===== config.mk =====
export PLATFORM = asap7
export DESIGN_NAME = io_bus
export DESIGN_NICKNAME = d
export VERILOG_FILES = /design/src/rtl/io_bus.sv
export SDC_FILE = /design/constraint.sdc
export NUM_CORES = 1
export LEC_CHECK = 0
export ABC_AREA = 1
export ABC_CLOCK_PERIOD_IN_PS = 230
export BUFFER_PORTS_ARGS = -buffer_cell BUFx2_ASAP7_75t_R
export CAP_MARGIN = 20
export CORE_MARGIN = 1.5
export CORE_UTILIZATION = 50
export CORNER = BC
export CTS_CLUSTER_SIZE = 24
export DETAILED_ROUTE_END_ITERATION = 8
export GPL_TIMING_DRIVEN = 0
export PLACE_DENSITY = 0.71
export RECOVER_POWER = 50
export SLEW_MARGIN = 15
export SYNTH_ARGS = -nofsm -noshare
export SYNTH_HDL_FRONTEND = slang
export SYNTH_SLANG_ARGS = --single-unit

===== constraint.sdc =====
# times in ps, capacitances in fF
create_clock -name clock -period 230 [get_ports clock]
set_clock_uncertainty 5 [all_clocks]
set_input_delay 23 -clock clock [delete_from_list [all_inputs] [get_ports clock]]
set_output_delay 23 -clock clock [all_outputs]
set_load 2 [all_outputs]

===== src/rtl/io_bus.sv =====
// io_bus: memory-mapped I/O window (LEDs, debounced keys, reload timer, IRQ) on the 6502 bus.
// Latency: read data registered, 1 clock; writes visible the clock after the write edge.
// Backpressure: none; the core bus never stalls, every cycle is accepted.
//
// Ports:
//   clock, reset_n          system clock, asynchronous active-low reset
//   ce, address, out, rd, we core bus cycle (enable, address, write data, strobes)
//   ext_in                  read data returned for addresses outside the window
//   in                      registered read data to the core
//   key                     raw asynchronous keys, active-low
//   led                     LED register
//   irq_n                   registered active-low interrupt request
module io_bus #(
    parameter logic [15:0] BASE     = 16'hC000,
    parameter int          DEBOUNCE = 16,
    parameter int          PRESCALE = 8
) (
    input  logic        clock,
    input  logic        reset_n,
    input  logic        ce,
    input  logic [15:0] address,
    input  logic [7:0]  out,
    input  logic        rd,
    input  logic        we,
    input  logic [7:0]  ext_in,
    output logic [7:0]  in,
    input  logic [3:0]  key,
    output logic [7:0]  led,
    output logic        irq_n
);

    localparam logic [3:0] REG_LED    = 4'd0;
    localparam logic [3:0] REG_KEY    = 4'd1;
    localparam logic [3:0] REG_KEDGE  = 4'd2;
    localparam logic [3:0] REG_TMR_LO = 4'd3;
    localparam logic [3:0] REG_TMR_HI = 4'd4;
    localparam logic [3:0] REG_CTRL   = 4'd5;
    localparam logic [3:0] REG_STATUS = 4'd6;

    localparam logic [DEBOUNCE-1:0] DB_MAX  = '1;
    localparam logic [PRESCALE-1:0] PRE_MAX = '1;

    // ------------------------------------------------------------------
    // Bus decode
    // ------------------------------------------------------------------
    logic       hit;
    logic [3:0] idx;
    logic       wr;
    logic       hi_wr;
    logic       snap_rd;

    assign hit     = (address[15:4] == BASE[15:4]);
    assign idx     = address[3:0];
    assign wr      = ce & we & hit;
    assign hi_wr   = wr & (idx == REG_TMR_HI);
    assign snap_rd = ce & rd & hit & (idx == REG_TMR_LO);

    // ------------------------------------------------------------------
    // Key synchronizer and debounce
    // ------------------------------------------------------------------
    logic [3:0]          key_s1;
    logic [3:0]          key_s2;
    logic [3:0]          stable;
    logic [DEBOUNCE-1:0] db_cnt [4];
    logic [3:0]          edge_set;
    logic [3:0]          kedge;
    logic                kf;

    always_ff @(posedge clock or negedge reset_n) begin
        if (!reset_n) begin
            key_s1 <= 4'hF;
            key_s2 <= 4'hF;
        end else begin
            key_s1 <= key;
            key_s2 <= key_s1;
        end
    end

    // A key only changes state after the synchronized level has disagreed
    // with the accepted level for a full counter run; any agreeing sample
    // restarts the run, which is what filters bounce.
    always_ff @(posedge clock or negedge reset_n) begin
        if (!reset_n) begin
            stable <= 4'hF;
            for (int i = 0; i < 4; i++) begin
                db_cnt[i] <= '0;
            end
        end else begin
            for (int i = 0; i < 4; i++) begin
                if (key_s2[i] == stable[i]) begin
                    db_cnt[i] <= '0;
                end else if (db_cnt[i] == DB_MAX) begin
                    stable[i] <= key_s2[i];
                    db_cnt[i] <= '0;
                end else begin
                    db_cnt[i] <= db_cnt[i] + DEBOUNCE'(1);
                end
            end
        end
    end

    // Press event: the accepted level is about to fall from 1 to 0.
    always_comb begin
        edge_set = '0;
        for (int i = 0; i < 4; i++) begin
            edge_set[i] = stable[i] & ~key_s2[i] & (db_cnt[i] == DB_MAX);
        end
    end

    // Set beats a simultaneous write-one-to-clear.
    always_ff @(posedge clock or negedge reset_n) begin
        if (!reset_n) begin
            kedge <= '0;
        end else begin
            kedge <= (kedge & ~((wr && idx == REG_KEDGE) ? out[3:0] : 4'h0)) | edge_set;
        end
    end

    assign kf = |kedge;

    // ------------------------------------------------------------------
    // Control, LED
    // ------------------------------------------------------------------
    logic [2:0] ctrl;   // {KIE, TIE, TEN}

    always_ff @(posedge clock or negedge reset_n) begin
        if (!reset_n) begin
            led  <= '0;
            ctrl <= '0;
        end else begin
            if (wr && idx == REG_LED) begin
                led <= out;
            end
            if (wr && idx == REG_CTRL) begin
                ctrl <= out[2:0];
            end
        end
    end

    // ------------------------------------------------------------------
    // Timer
    // ------------------------------------------------------------------
    logic [PRESCALE-1:0] pre;
    logic                tick;
    logic [15:0]         reload;
    logic [15:0]         count;
    logic [7:0]          snap;
    logic                tf;
    logic                tf_set;

    assign tick   = ctrl[0] & (pre == PRE_MAX);
    // A TMR_HI write reloads the count, so an expiry in that same cycle is lost.
    assign tf_set = tick & (count == 16'd0) & ~hi_wr;

    always_ff @(posedge clock or negedge reset_n) begin
        if (!reset_n) begin
            pre <= '0;
        end else if (!ctrl[0] || hi_wr) begin
            pre <= '0;
        end else begin
            pre <= pre + PRESCALE'(1);
        end
    end

    always_ff @(posedge clock or negedge reset_n) begin
        if (!reset_n) begin
            reload <= '0;
            count  <= '0;
        end else begin
            if (wr && idx == REG_TMR_LO) begin
                reload[7:0] <= out;
            end
            if (hi_wr) begin
                reload[15:8] <= out;
                count        <= {out, reload[7:0]};
            end else if (tick) begin
                count <= (count == 16'd0) ? reload : count - 16'd1;
            end
        end
    end

    // Reading the low byte freezes the high byte so a 16-bit read is atomic
    // even if the counter decrements between the two bus cycles.
    always_ff @(posedge clock or negedge reset_n) begin
        if (!reset_n) begin
            snap <= '0;
        end else if (snap_rd) begin
            snap <= count[15:8];
        end
    end

    always_ff @(posedge clock or negedge reset_n) begin
        if (!reset_n) begin
            tf <= 1'b0;
        end else begin
            tf <= (tf & ~(wr && idx == REG_STATUS && out[0])) | tf_set;
        end
    end

    // ------------------------------------------------------------------
    // Read data and interrupt
    // ------------------------------------------------------------------
    logic [7:0] rdata;

    always_comb begin
        rdata = 8'h00;
        case (idx)
            REG_LED:    rdata = led;
            REG_KEY:    rdata = {4'h0, ~stable};
            REG_KEDGE:  rdata = {4'h0, kedge};
            REG_TMR_LO: rdata = count[7:0];
            REG_TMR_HI: rdata = snap;
            REG_CTRL:   rdata = {5'h00, ctrl};
            REG_STATUS: rdata = {6'h00, kf, tf};
            default:    rdata = 8'h00;
        endcase
    end

    always_ff @(posedge clock or negedge reset_n) begin
        if (!reset_n) begin
            in    <= '0;
            irq_n <= 1'b1;
        end else begin
            in    <= hit ? rdata : ext_in;
            irq_n <= ~((tf & ctrl[1]) | (kf & ctrl[2]));
        end
    end

endmodule


==> results of run 1 <==
## power by group through the flow
stage          clock network, µW  logic [µW]  registers, µW
2_1_floorplan                  0         116            734
4_1_cts                      968         204            721
6_report                     958         211            721
3_3_place_gp                   0         169            740
5_1_grt                      998         224            722
3_5_place_dp                   0         175            736
## metal layers
layer	vias to the layer above	track usage, %
M3	420	17.8
M5	0	2.23
M7	-	0
M6	0	0
M4	78	1.73
M2	4539	18.5
M1	3259	-
## kinds of logic after synthesis
logic type	count (synthesis)	synth area share (%)
AND/OR/NAND/NOR	362	29.2
AO/OA/AOI/OAI	171	15.2
buffers and inverters	163	6.70
flip-flops	149	47.0
XOR/XNOR	14	1.87
other	1	0.0364
## through the flow
step           instance area [µm²]  hold slack, ps  worst slack (ps)  util (%)
2_1_floorplan                  127           -7.79              4.36         -
3_3_place_gp                   134            19.1             -72.3      57.4
3_5_place_dp                   135            19.1             -24.3      57.7
4_1_cts                        147          0.0797              2.62      62.8
5_1_grt                        148           0.360             -3.66      63.6
6_report                       148            2.49              5.63      63.6
## worst min path at each step
stage	startpoint	cells past startpoint	end	slack (ps)
after CTS	address[2]	4	in[2]	0.08
after global routing	ext_in[2]	6	in[2]	0.4
final	address[0]	4	in[0]	2
after floorplan	reset_n	0	irq_n	-8
after detailed placement	key[0]	1	key_s1[0]	19
after global placement	key[0]	1	key_s1[0]	19
## registers in the layout, summed over array words and instances, names as in the netlist, 4 cells and up
register	cells
in	8
count	16
reload	16
pre	8
db_cnt	64
key_s2	4
kedge	4
snap	8
key_s1	4
led	8
stable	4
## final cells by class
class | count | area, µm² | area share (%)
timing repair buffer | 168 | 12.8 | 8.60
buffer | 15 | 1.50 | 1.01
clock buffer | 23 | 4.43 | 2.99
tie | 149 | 6.52 | 4.39
clock inverter | 8 | 0.744 | 0.501
multi-input combinational | 548 | 56.2 | 37.9
sequential | 149 | 56.5 | 38.0
inverter | 148 | 6.55 | 4.41
tap | 112 | 3.27 | 2.20
## repair_timing
| action | in CTS | in global routing |
|---|---|---|
| setup buffers | 9 | 20 |
| hold buffers | 80 | 1 |
| pin swaps | 4 | 12 |
| gates cloned | 0 | 1 |
| hold endpoints to repair | 99 | 1 |
| resized for setup | 1 | 6 |
| setup endpoints to repair | 15 | 21 |
## placed cells by master (no fill, tap or decap), types with 6 or more instances in the layout
cell type and instances:
AND2x2 26, AND3x1 69, AND4x1 6, AO21x1 68, AOI21x1 32, AOI22x1 7, BUFx10 16, BUFx2 141
BUFx3 36, DFFASRHQNx1 149, INVx1 146, INVx5 6, NAND2x1 95, NAND2x2 23, NOR2x1 106, NOR2x2 14
OA21x2 16, OAI21x1 29, TIEHIx1 149, XNOR2x2 6, XOR2x2 8
## worst register-to-register path, delay by kind of cell, from the launching register on
kind | cells | stage delay (ps)
AND/OR/NAND/NOR | 9 | 156
flip-flops | 1 | 48
==> results_dict.tcl, run 1 <==
set metrics [dict create \
    critPathMaxFanout 5 \
    power.switching_uw 544 \
    ys_top_cells_by_count "149 x DFFASRHQNx1, 146 x INVx1, 110 x NOR2x1" \
    power_frac_seq_pct 38.1 \
    drtIter0Drc 194 \
    grt_pass1_vias 7632 \
    max_cap_viol_count 0 \
    grt-ovfl-total 0 \
    fin_nets 1237 \
    required_ps 273 \
    ys.flop_type "DFFASRHQNx1" \
    viasPerCell 6.28 \
    yosys.cell_count.top_type "DFFASRHQNx1" \
    swShare_pct 28.8 \
    yosys.area.top_type_share_pct 47.0 \
    dp_hpwl_um 1670 \
    tightestPinTransition_ps 222 \
    power_density_nw_per_um2 12700 \
    async_flop_share_pct 100 \
    drt-m2-wl_um 821 \
    rsz0062_at_grt "true" \
    cp-endpoint "db_cnt[27]" \
    finalHoldViolCount 0 \
    cp_slowest_cell "DFFASRHQNx1" \
    clock_latency_ps 63 \
    slew_headroom_pct 30.5 \
    cp_num_buf_inv 0 \
    total_power_uw 1890 \
    period_share_pct 97.6 \
    p_comb_share_pct 11.2 \
    die_area_um2 342 \
    syn_area_um2 120 \
    wl_per_cell_um 1.75 \
    critPathLaunch "db_cnt[16]" \
    rrSetupSlack_ps 6 \
    setup-violations-final 0 \
    die_w_um 18.5 \
    ys_seq_elements 149 \
    diodes 0 \
    syn_to_final_growth_pct 23.5 \
    cts_num_sinks 149 \
    cts_tree "done" \
    yosysUniqueCellTypes 38 \
    p_int_uw 1350 \
    status "completed" \
    antenna_left 0 \
    fillCellCount 1218 \
    grt_pass1_wl_um 3700 \
    fin_cells 1320 \
    crit_path_max_incr_delay_ps 48 \
    clk_path_buf_depth 2 \
    synth_cells 860 \
    grt_max_degree 63 \
    portBuffers 56 \
    min_period_ps 224 \
    synth_area_leaders "DFFASRHQNx1 47%, NOR2x1 8.0%, NAND2x1 7.0%" \
    syn_area_per_cell_um2 0.140 \
    yosys_warnings 1 \
    cts_inserted_buffers 17 \
    start_util_pct 51.5 \
    cts_root_buf "BUFx4" \
    critPathLaunchType "flop" \
    track_usage_pct 8.27 \
    power_leakage_uw 0.0790 \
    cp-end-kind "flop" \
    num_rows 56 \
    core_area_um2 234 \
    critPathKind "flop to flop" \
    highest_layer "M5" \
    worstPathCellList "NOR2x1, NAND2x1, NOR2x1, NAND2x1, NOR2x1, NAND2x1, NOR2x1, NAND2x1, AND3x1" \
    vias 8296 \
    rr_worst_depth 9 \
    fmax_mhz 4460 \
    rr_endpoint "db_cnt[27]" \
    place_inst 1178 \
    dr.pass1.iters 4 \
    crit_family "simple AND/OR/NAND/NOR gates" \
    m3_length_um 1210 \
    clk_pin_slew_ps 13 \
    io_pins 58 \
    holdCritPathClass "primary input to flop" \
    drive_gt1_share_pct 27.0 \
    r2r-start "db_cnt[16]" \
    place_congestion 0.566 \
    vdd_drop_max_uv 5230 \
    clkPwrFrac_pct 50.7 \
    wirelength_um 2310 \
    synth.yosys.seq_area_share_pct 47.0 \
    post-route-drc-count 0 \
    tns_ps 0 \
    cp.arrival_ps 267 \
    htree_num_levels 4 \
    fp.dieH_um 18.5 \
    dr_wl_m4_um 188 \
    crit_cells 9 \
    slew_viol_final 0 \
    yosysTopAreaCell "DFFASRHQNx1" \
]
Note: power is estimated with default switching activity, not from simulation.
==> run 2, diff against run 1 <==
Settings changed: CORE_UTILIZATION 50 to 55, PLACE_DENSITY 0.71 to 0.77.
==> results_dict.tcl, run 2 (synthesis gave the netlist of run 1 again) <==
set metrics [dict create \
    track_usage_pct 9.07 \
    die_area_um2 316 \
    clk_path_buf_depth 2 \
    post-route-drc-count 0 \
    grt_max_degree 58 \
    fillCellCount 1046 \
    placed_area_um2 135 \
    power_density_nw_per_um2 12700 \
    vias 8389 \
    viasPerCell 6.45 \
    rsz0062_at_grt "false" \
    largest_reg_flops 64 \
    drive_gt1_share_pct 26.1 \
    rrSetupSlack_ps 7 \
    drtIter0Drc 217 \
    fin_nets 1222 \
    post-route-worst-setup-slack_ps 6.99 \
    slew_viol_final 0 \
    final_area_um2 147 \
    rr_endpoint "count[6]" \
    finalHoldViolCount 0 \
    power_leakage_uw 0.0775 \
    cts_tree "done" \
    core_area_um2 215 \
    period_share_pct 97.0 \
    slew_headroom_pct 39.1 \
    tns_ps 0 \
    dp_hpwl_um 1630 \
    die_w_um 17.8 \
    cp-endpoint "count[6]" \
    max_cap_viol_count 0 \
    place_congestion 0.585 \
    whs_path_depth 5 \
    cts_root_buf "BUFx4" \
    cp.arrival_ps 264 \
    dr.pass1.iters 4 \
    cp-end-kind "flop" \
    grt_pass1_wl_um 3780 \
    wl_per_cell_um 1.79 \
    status "completed" \
    cts_num_sinks 149 \
    r2r-start "count[7]" \
    clock_latency_ps 63 \
    fp.dieH_um 17.8 \
    rr_worst_depth 10 \
    drt-m2-wl_um 775 \
    clk_pin_slew_ps 12 \
    grt_pass1_vias 7909 \
    critPathMaxFanout 8 \
    required_ps 271 \
    cts_inserted_buffers 17 \
    syn_to_final_growth_pct 22.4 \
    io_pins 58 \
    htree_num_levels 4 \
    num_rows 54 \
    wirelength_um 2320 \
    portBuffers 56 \
    grt-ovfl-total 0 \
    diodes 0 \
    critPathLaunchType "flop" \
    final_cell_mix "149 x DFFASRHQNx1, 149 x TIEHIx1, 145 x INVx1, 138 x BUFx2, 106 x NOR2x1" \
    fmax_mhz 4480 \
    start_util_pct 55.9 \
    reg_top3 "db_cnt x64, count x16, reload x16" \
    setup-violations-final 0 \
    tightestPinTransition_ps 195 \
    antenna_left 0 \
    m3_length_um 1230 \
    dr_wl_m4_um 216 \
    critPathKind "flop to flop" \
    vdd_drop_max_uv 6320 \
    top_register "db_cnt" \
    utilization_pct 68.5 \
    critPathLaunch "count[7]" \
    min_period_ps 223 \
    pre_cts_ws_ps -21.9 \
    holdCritPathClass "primary input to flop" \
]
-- run 2: changes by cell type in the layout (fill, tap and decap cells not counted), sizes merged --
cell	before	now
BUF	206	190
CKINVDC	0	1
INV	156	155
-- run 2: report_power, final --
| group | switching (µW) | internal [µW] | total [µW] |
|---|---|---|---|
| clock | 400 | 541 | 940 |
| combinational | 118 | 84.9 | 203 |
| sequential | 23.2 | 698 | 722 |
-- run 2: worst max-delay path, cell delays in order (launching register included) --
cell and delay, ps:
DFFASRHQNx1 52, NAND2x2 21, NOR2x2 17, NAND2x2 15, NOR3x2 15, NAND2x2 16
OAI21x1 12, BUFx6f 17, NOR2x1 11, OAI21x1 11, NAND2x2 10
-- run 2: layer usage --
metal / part of all wire [%] / global-route usage [%] / vias up
M7: 0 / 0 / -
M6: 0 / 0 / 0
M5: 4.1 / 2.97 / 0
M4: 9.3 / 1.92 / 95
M3: 53 / 19.9 / 462
M2: 33 / 19.3 / 4603
M1: - / - / 3229
-- run 2: worst min path at each step --
stage	startpoint	to
floorplan	reset_n	irq_n
global placement	key[0]	key_s1[0]
detailed placement	key[0]	key_s1[0]
CTS	key[3]	key_s1[3]
global route	key[3]	key_s1[3]
finish	key[2]	key_s1[2]
-- run 2: layout make-up --
class	count	area, µm²	area share (%)
Timing Repair Buffer	153	11.5	7.85
Sequential cell	149	56.5	38.4
Inverter	148	6.56	4.46
Clock inverter	8	0.977	0.664
Tap cell	108	3.15	2.14
Buffer	15	1.50	1.02
Tie cell	149	6.52	4.43
Multi-Input combinational cell	548	56.1	38.1
Clock buffer	22	4.30	2.92
-- run 2: through the flow --
step / cells / hold WS, ps / power [µW]
2_1_floorplan: 1008 / -7.79 / 850
3_3_place_gp: 1172 / 19.1 / 909
3_5_place_dp: 1174 / 19.2 / 912
4_1_cts: 1287 / 0.000423 / 1870
5_1_grt: 1300 / 0.495 / 1920
6_report: 1300 / 2.86 / 1860
-- run 2: repair_timing --
action | 4_1_cts | 5_1_grt
pin swaps | 4 | 9
hold endpoints to repair | 99 | 3
gates resized for setup | 2 | 6
setup endpoints to repair | 15 | 19
hold buffers | 77 | 2
setup buffers | 6 | 10
cloned | 0 | 1
==> run 3, diff against run 2 <==
Settings changed: ABC_AREA 1 to not set.
==> results_dict.tcl, run 3 <==
set metrics [dict create \
    vdd_drop_max_uv 6890 \
    status "complete, but fails checks" \
    htree_num_levels 4 \
    final_common_cell "BUFx2" \
    holdPathEnd "reload[8]" \
    die_area_um2 292 \
    dp_hpwl_um 1540 \
    min-delay-start "address[6]" \
    syn_area_um2 109 \
    holdCritPathClass "primary input to flop" \
    power_density_nw_per_um2 13400 \
    tns_ps -16.5 \
    place_congestion 0.566 \
    start_util_pct 56.4 \
    post-route-worst-setup-slack_ps -5.18 \
    finalHoldViolCount 0 \
    yosysTopAreaCell "DFFASRHQNx1" \
    track_usage_pct 9.75 \
    drt-m2-wl_um 837 \
    p_comb_share_pct 11.3 \
    ys_top_cells_by_count "149 x DFFASRHQNx1, 95 x NAND2x1, 70 x AND3x1" \
    rr_endpoint "db_cnt[47]" \
    fin_nets 1126 \
    reg_top3 "db_cnt x64, count x16, reload x16" \
    grt-ovfl-total 0 \
    period_share_pct 102 \
    io_pins 58 \
    clk_pin_slew_ps 13 \
    swShare_pct 28.1 \
    cp.arrival_ps 277 \
    violations "negative setup slack" \
    rr_worst_depth 7 \
    yosys_warnings 1 \
    top_usage_layer "M2" \
    power_frac_seq_pct 38.0 \
    rsz0062_at_grt "true" \
    r2r-start "db_cnt[36]" \
    antenna_left 0 \
    viasPerCell 6.94 \
    yosys.area.top_type_share_pct 51.8 \
    ys.flop_type "DFFASRHQNx1" \
    use_m3_pct 19.4 \
    slew_viol_final 0 \
    dr.pass1.iters 4 \
    rrSetupSlack_ps -5 \
    num_rows 51 \
    slew_headroom_pct 36.6 \
    syn_to_final_growth_pct 29.2 \
    vias 8323 \
    clkPwrFrac_pct 50.7 \
    synth_cells 712 \
    wl_per_cell_um 1.92 \
    min_period_ps 235 \
    critPathLaunchType "flop" \
    p_int_uw 1360 \
    setup-violations-final 7 \
    cts_inserted_buffers 17 \
    drive_gt1_share_pct 38.0 \
    grt_pass1_vias 7461 \
    critPathKind "flop to flop" \
    die_w_um 17.1 \
    tightestPinTransition_ps 203 \
    synth_area_leaders "DFFASRHQNx1 52%, NAND2x1 7.6%, AND3x1 5.6%" \
    power_leakage_uw 0.0805 \
    cts_tree "done" \
    cp-end-kind "flop" \
    diodes 0 \
    yosys.cell_count.top_type "DFFASRHQNx1" \
    clk_path_buf_depth 2 \
    dr_wl_m4_um 270 \
    final_cell_mix "159 x BUFx2, 149 x DFFASRHQNx1, 149 x TIEHIx1, 95 x NAND2x1, 70 x AND3x1" \
    m4_usage_pct 3.03 \
    yosysUniqueCellTypes 41 \
    whs_path_depth 4 \
    fp.dieH_um 17.1 \
    globalRoutem2Util_pct 23.8 \
    clock_latency_ps 64 \
    post-route-drc-count 0 \
    drtIter0Drc 261 \
    grt_max_degree 51 \
    async_flop_share_pct 100 \
    core_area_um2 193 \
    fmax_mhz 4250 \
    m3_length_um 1150 \
    portBuffers 55 \
    cts_num_sinks 149 \
    wirelength_um 2300 \
    required_ps 272 \
    grt_pass1_wl_um 3670 \
    whs_ps 2.58 \
    ys_seq_elements 149 \
    largest_reg_flops 64 \
    power.switching_uw 532 \
    synth.yosys.seq_area_share_pct 51.8 \
    top_register "db_cnt" \
    max_cap_viol_count 0 \
    syn_area_per_cell_um2 0.153 \
    cts_root_buf "BUFx4" \
    critPathMaxFanout 5 \
]
-- run 3: changes by cell type after synthesis, moves of 10 or more --
cell and delta:
OR2x2 +22, INVx1 -85, NAND2x2 -20, AO21x1 -38, OA21x2 +33, NOR2x1 -102
OAI21x1 -11, AOI21x1 -26, BUFx2 +16, OR3x1 +32, NOR2x2 -10, OR4x1 +21
-- run 3: how the worst max path moves through the flow --
stage / from / end / slack [ps] / cells past startpoint
final: db_cnt[36] / db_cnt[47] / -5 / 7
after detailed placement: pre[1] / count[11] / -29 / 8
after global placement: reset_n / key_s1[1] / -73 / 1
after CTS: db_cnt[36] / kedge[1] / -10 / 6
after global routing: db_cnt[35] / db_cnt[47] / -8 / 7
after floorplan: db_cnt[17] / kedge[2] / -15 / 6
-- run 3: power groups by stage --
| stage | combinational, µW | sequential, µW | clock [µW] |
|---|---|---|---|
| 6_report | 213 | 717 | 958 |
| 5_1_grt | 225 | 718 | 994 |
| 4_1_cts | 203 | 718 | 965 |
| 3_5_place_dp | 160 | 738 | 0 |
| 3_3_place_gp | 153 | 742 | 0 |
| 2_1_floorplan | 103 | 736 | 0 |
-- run 3: timing repair --
action / CTS / global route
cloned: 1 / 0
endpoints found under the setup margin: 30 / 30
hold buffers: 82 / 0
endpoints found under the hold margin: 108 / 0
resized for setup: 8 / 5
setup buffers: 43 / 23
pin swaps: 25 / 21
-- run 3: layout make-up --
cell class	instances	area (µm²)
flip-flops and latches	149	56.5
fillers	966	52.5
multi-input cells	477	48.5
repair buffers	206	16.4
tie cells	149	6.52
clock buffers	23	4.43
well taps	102	2.97
inverters	62	2.74
plain buffers	23	1.97
clock inverters	9	0.802
-- run 3: layer usage --
metal / vias to the layer above / part of all wire, %
M7: - / 0
M6: 0 / 0
M5: 0 / 1.9
M4: 47 / 12
M3: 555 / 50
M2: 4644 / 36
M1: 3077 / -
-- run 3: cells by family after synthesis --
family / synth area share, %
buffers and inverters: 4.26
other: 0.0401
DFF: 51.8
and+or+nand+nor: 26.9
xor gates and xnor gates: 2.65
AOI/OAI and AO/OA: 14.3
-- run 3: stage by stage --
stage	cells	area, µm²	worst slack (ps)	total power, µW	util [%]
4_1_cts	1177	139	-9.55	1890	71.9
6_report	1200	141	-5.18	1890	72.9
5_1_grt	1200	141	-8.19	1940	72.9
3_5_place_dp	1019	124	-28.8	898	63.9
3_3_place_gp	1017	123	-72.6	895	63.5
2_1_floorplan	860	116	-15.2	839	-
-- run 3: worst max-delay path, cell delays in order, from the launching register on --
cell and delay, ps:
DFFASRHQNx1 45, OR5x1 42, OR4x1 32, OR3x2 27, BUFx3 15, OR3x1 23, NAND2x1 9, AND3x1 20
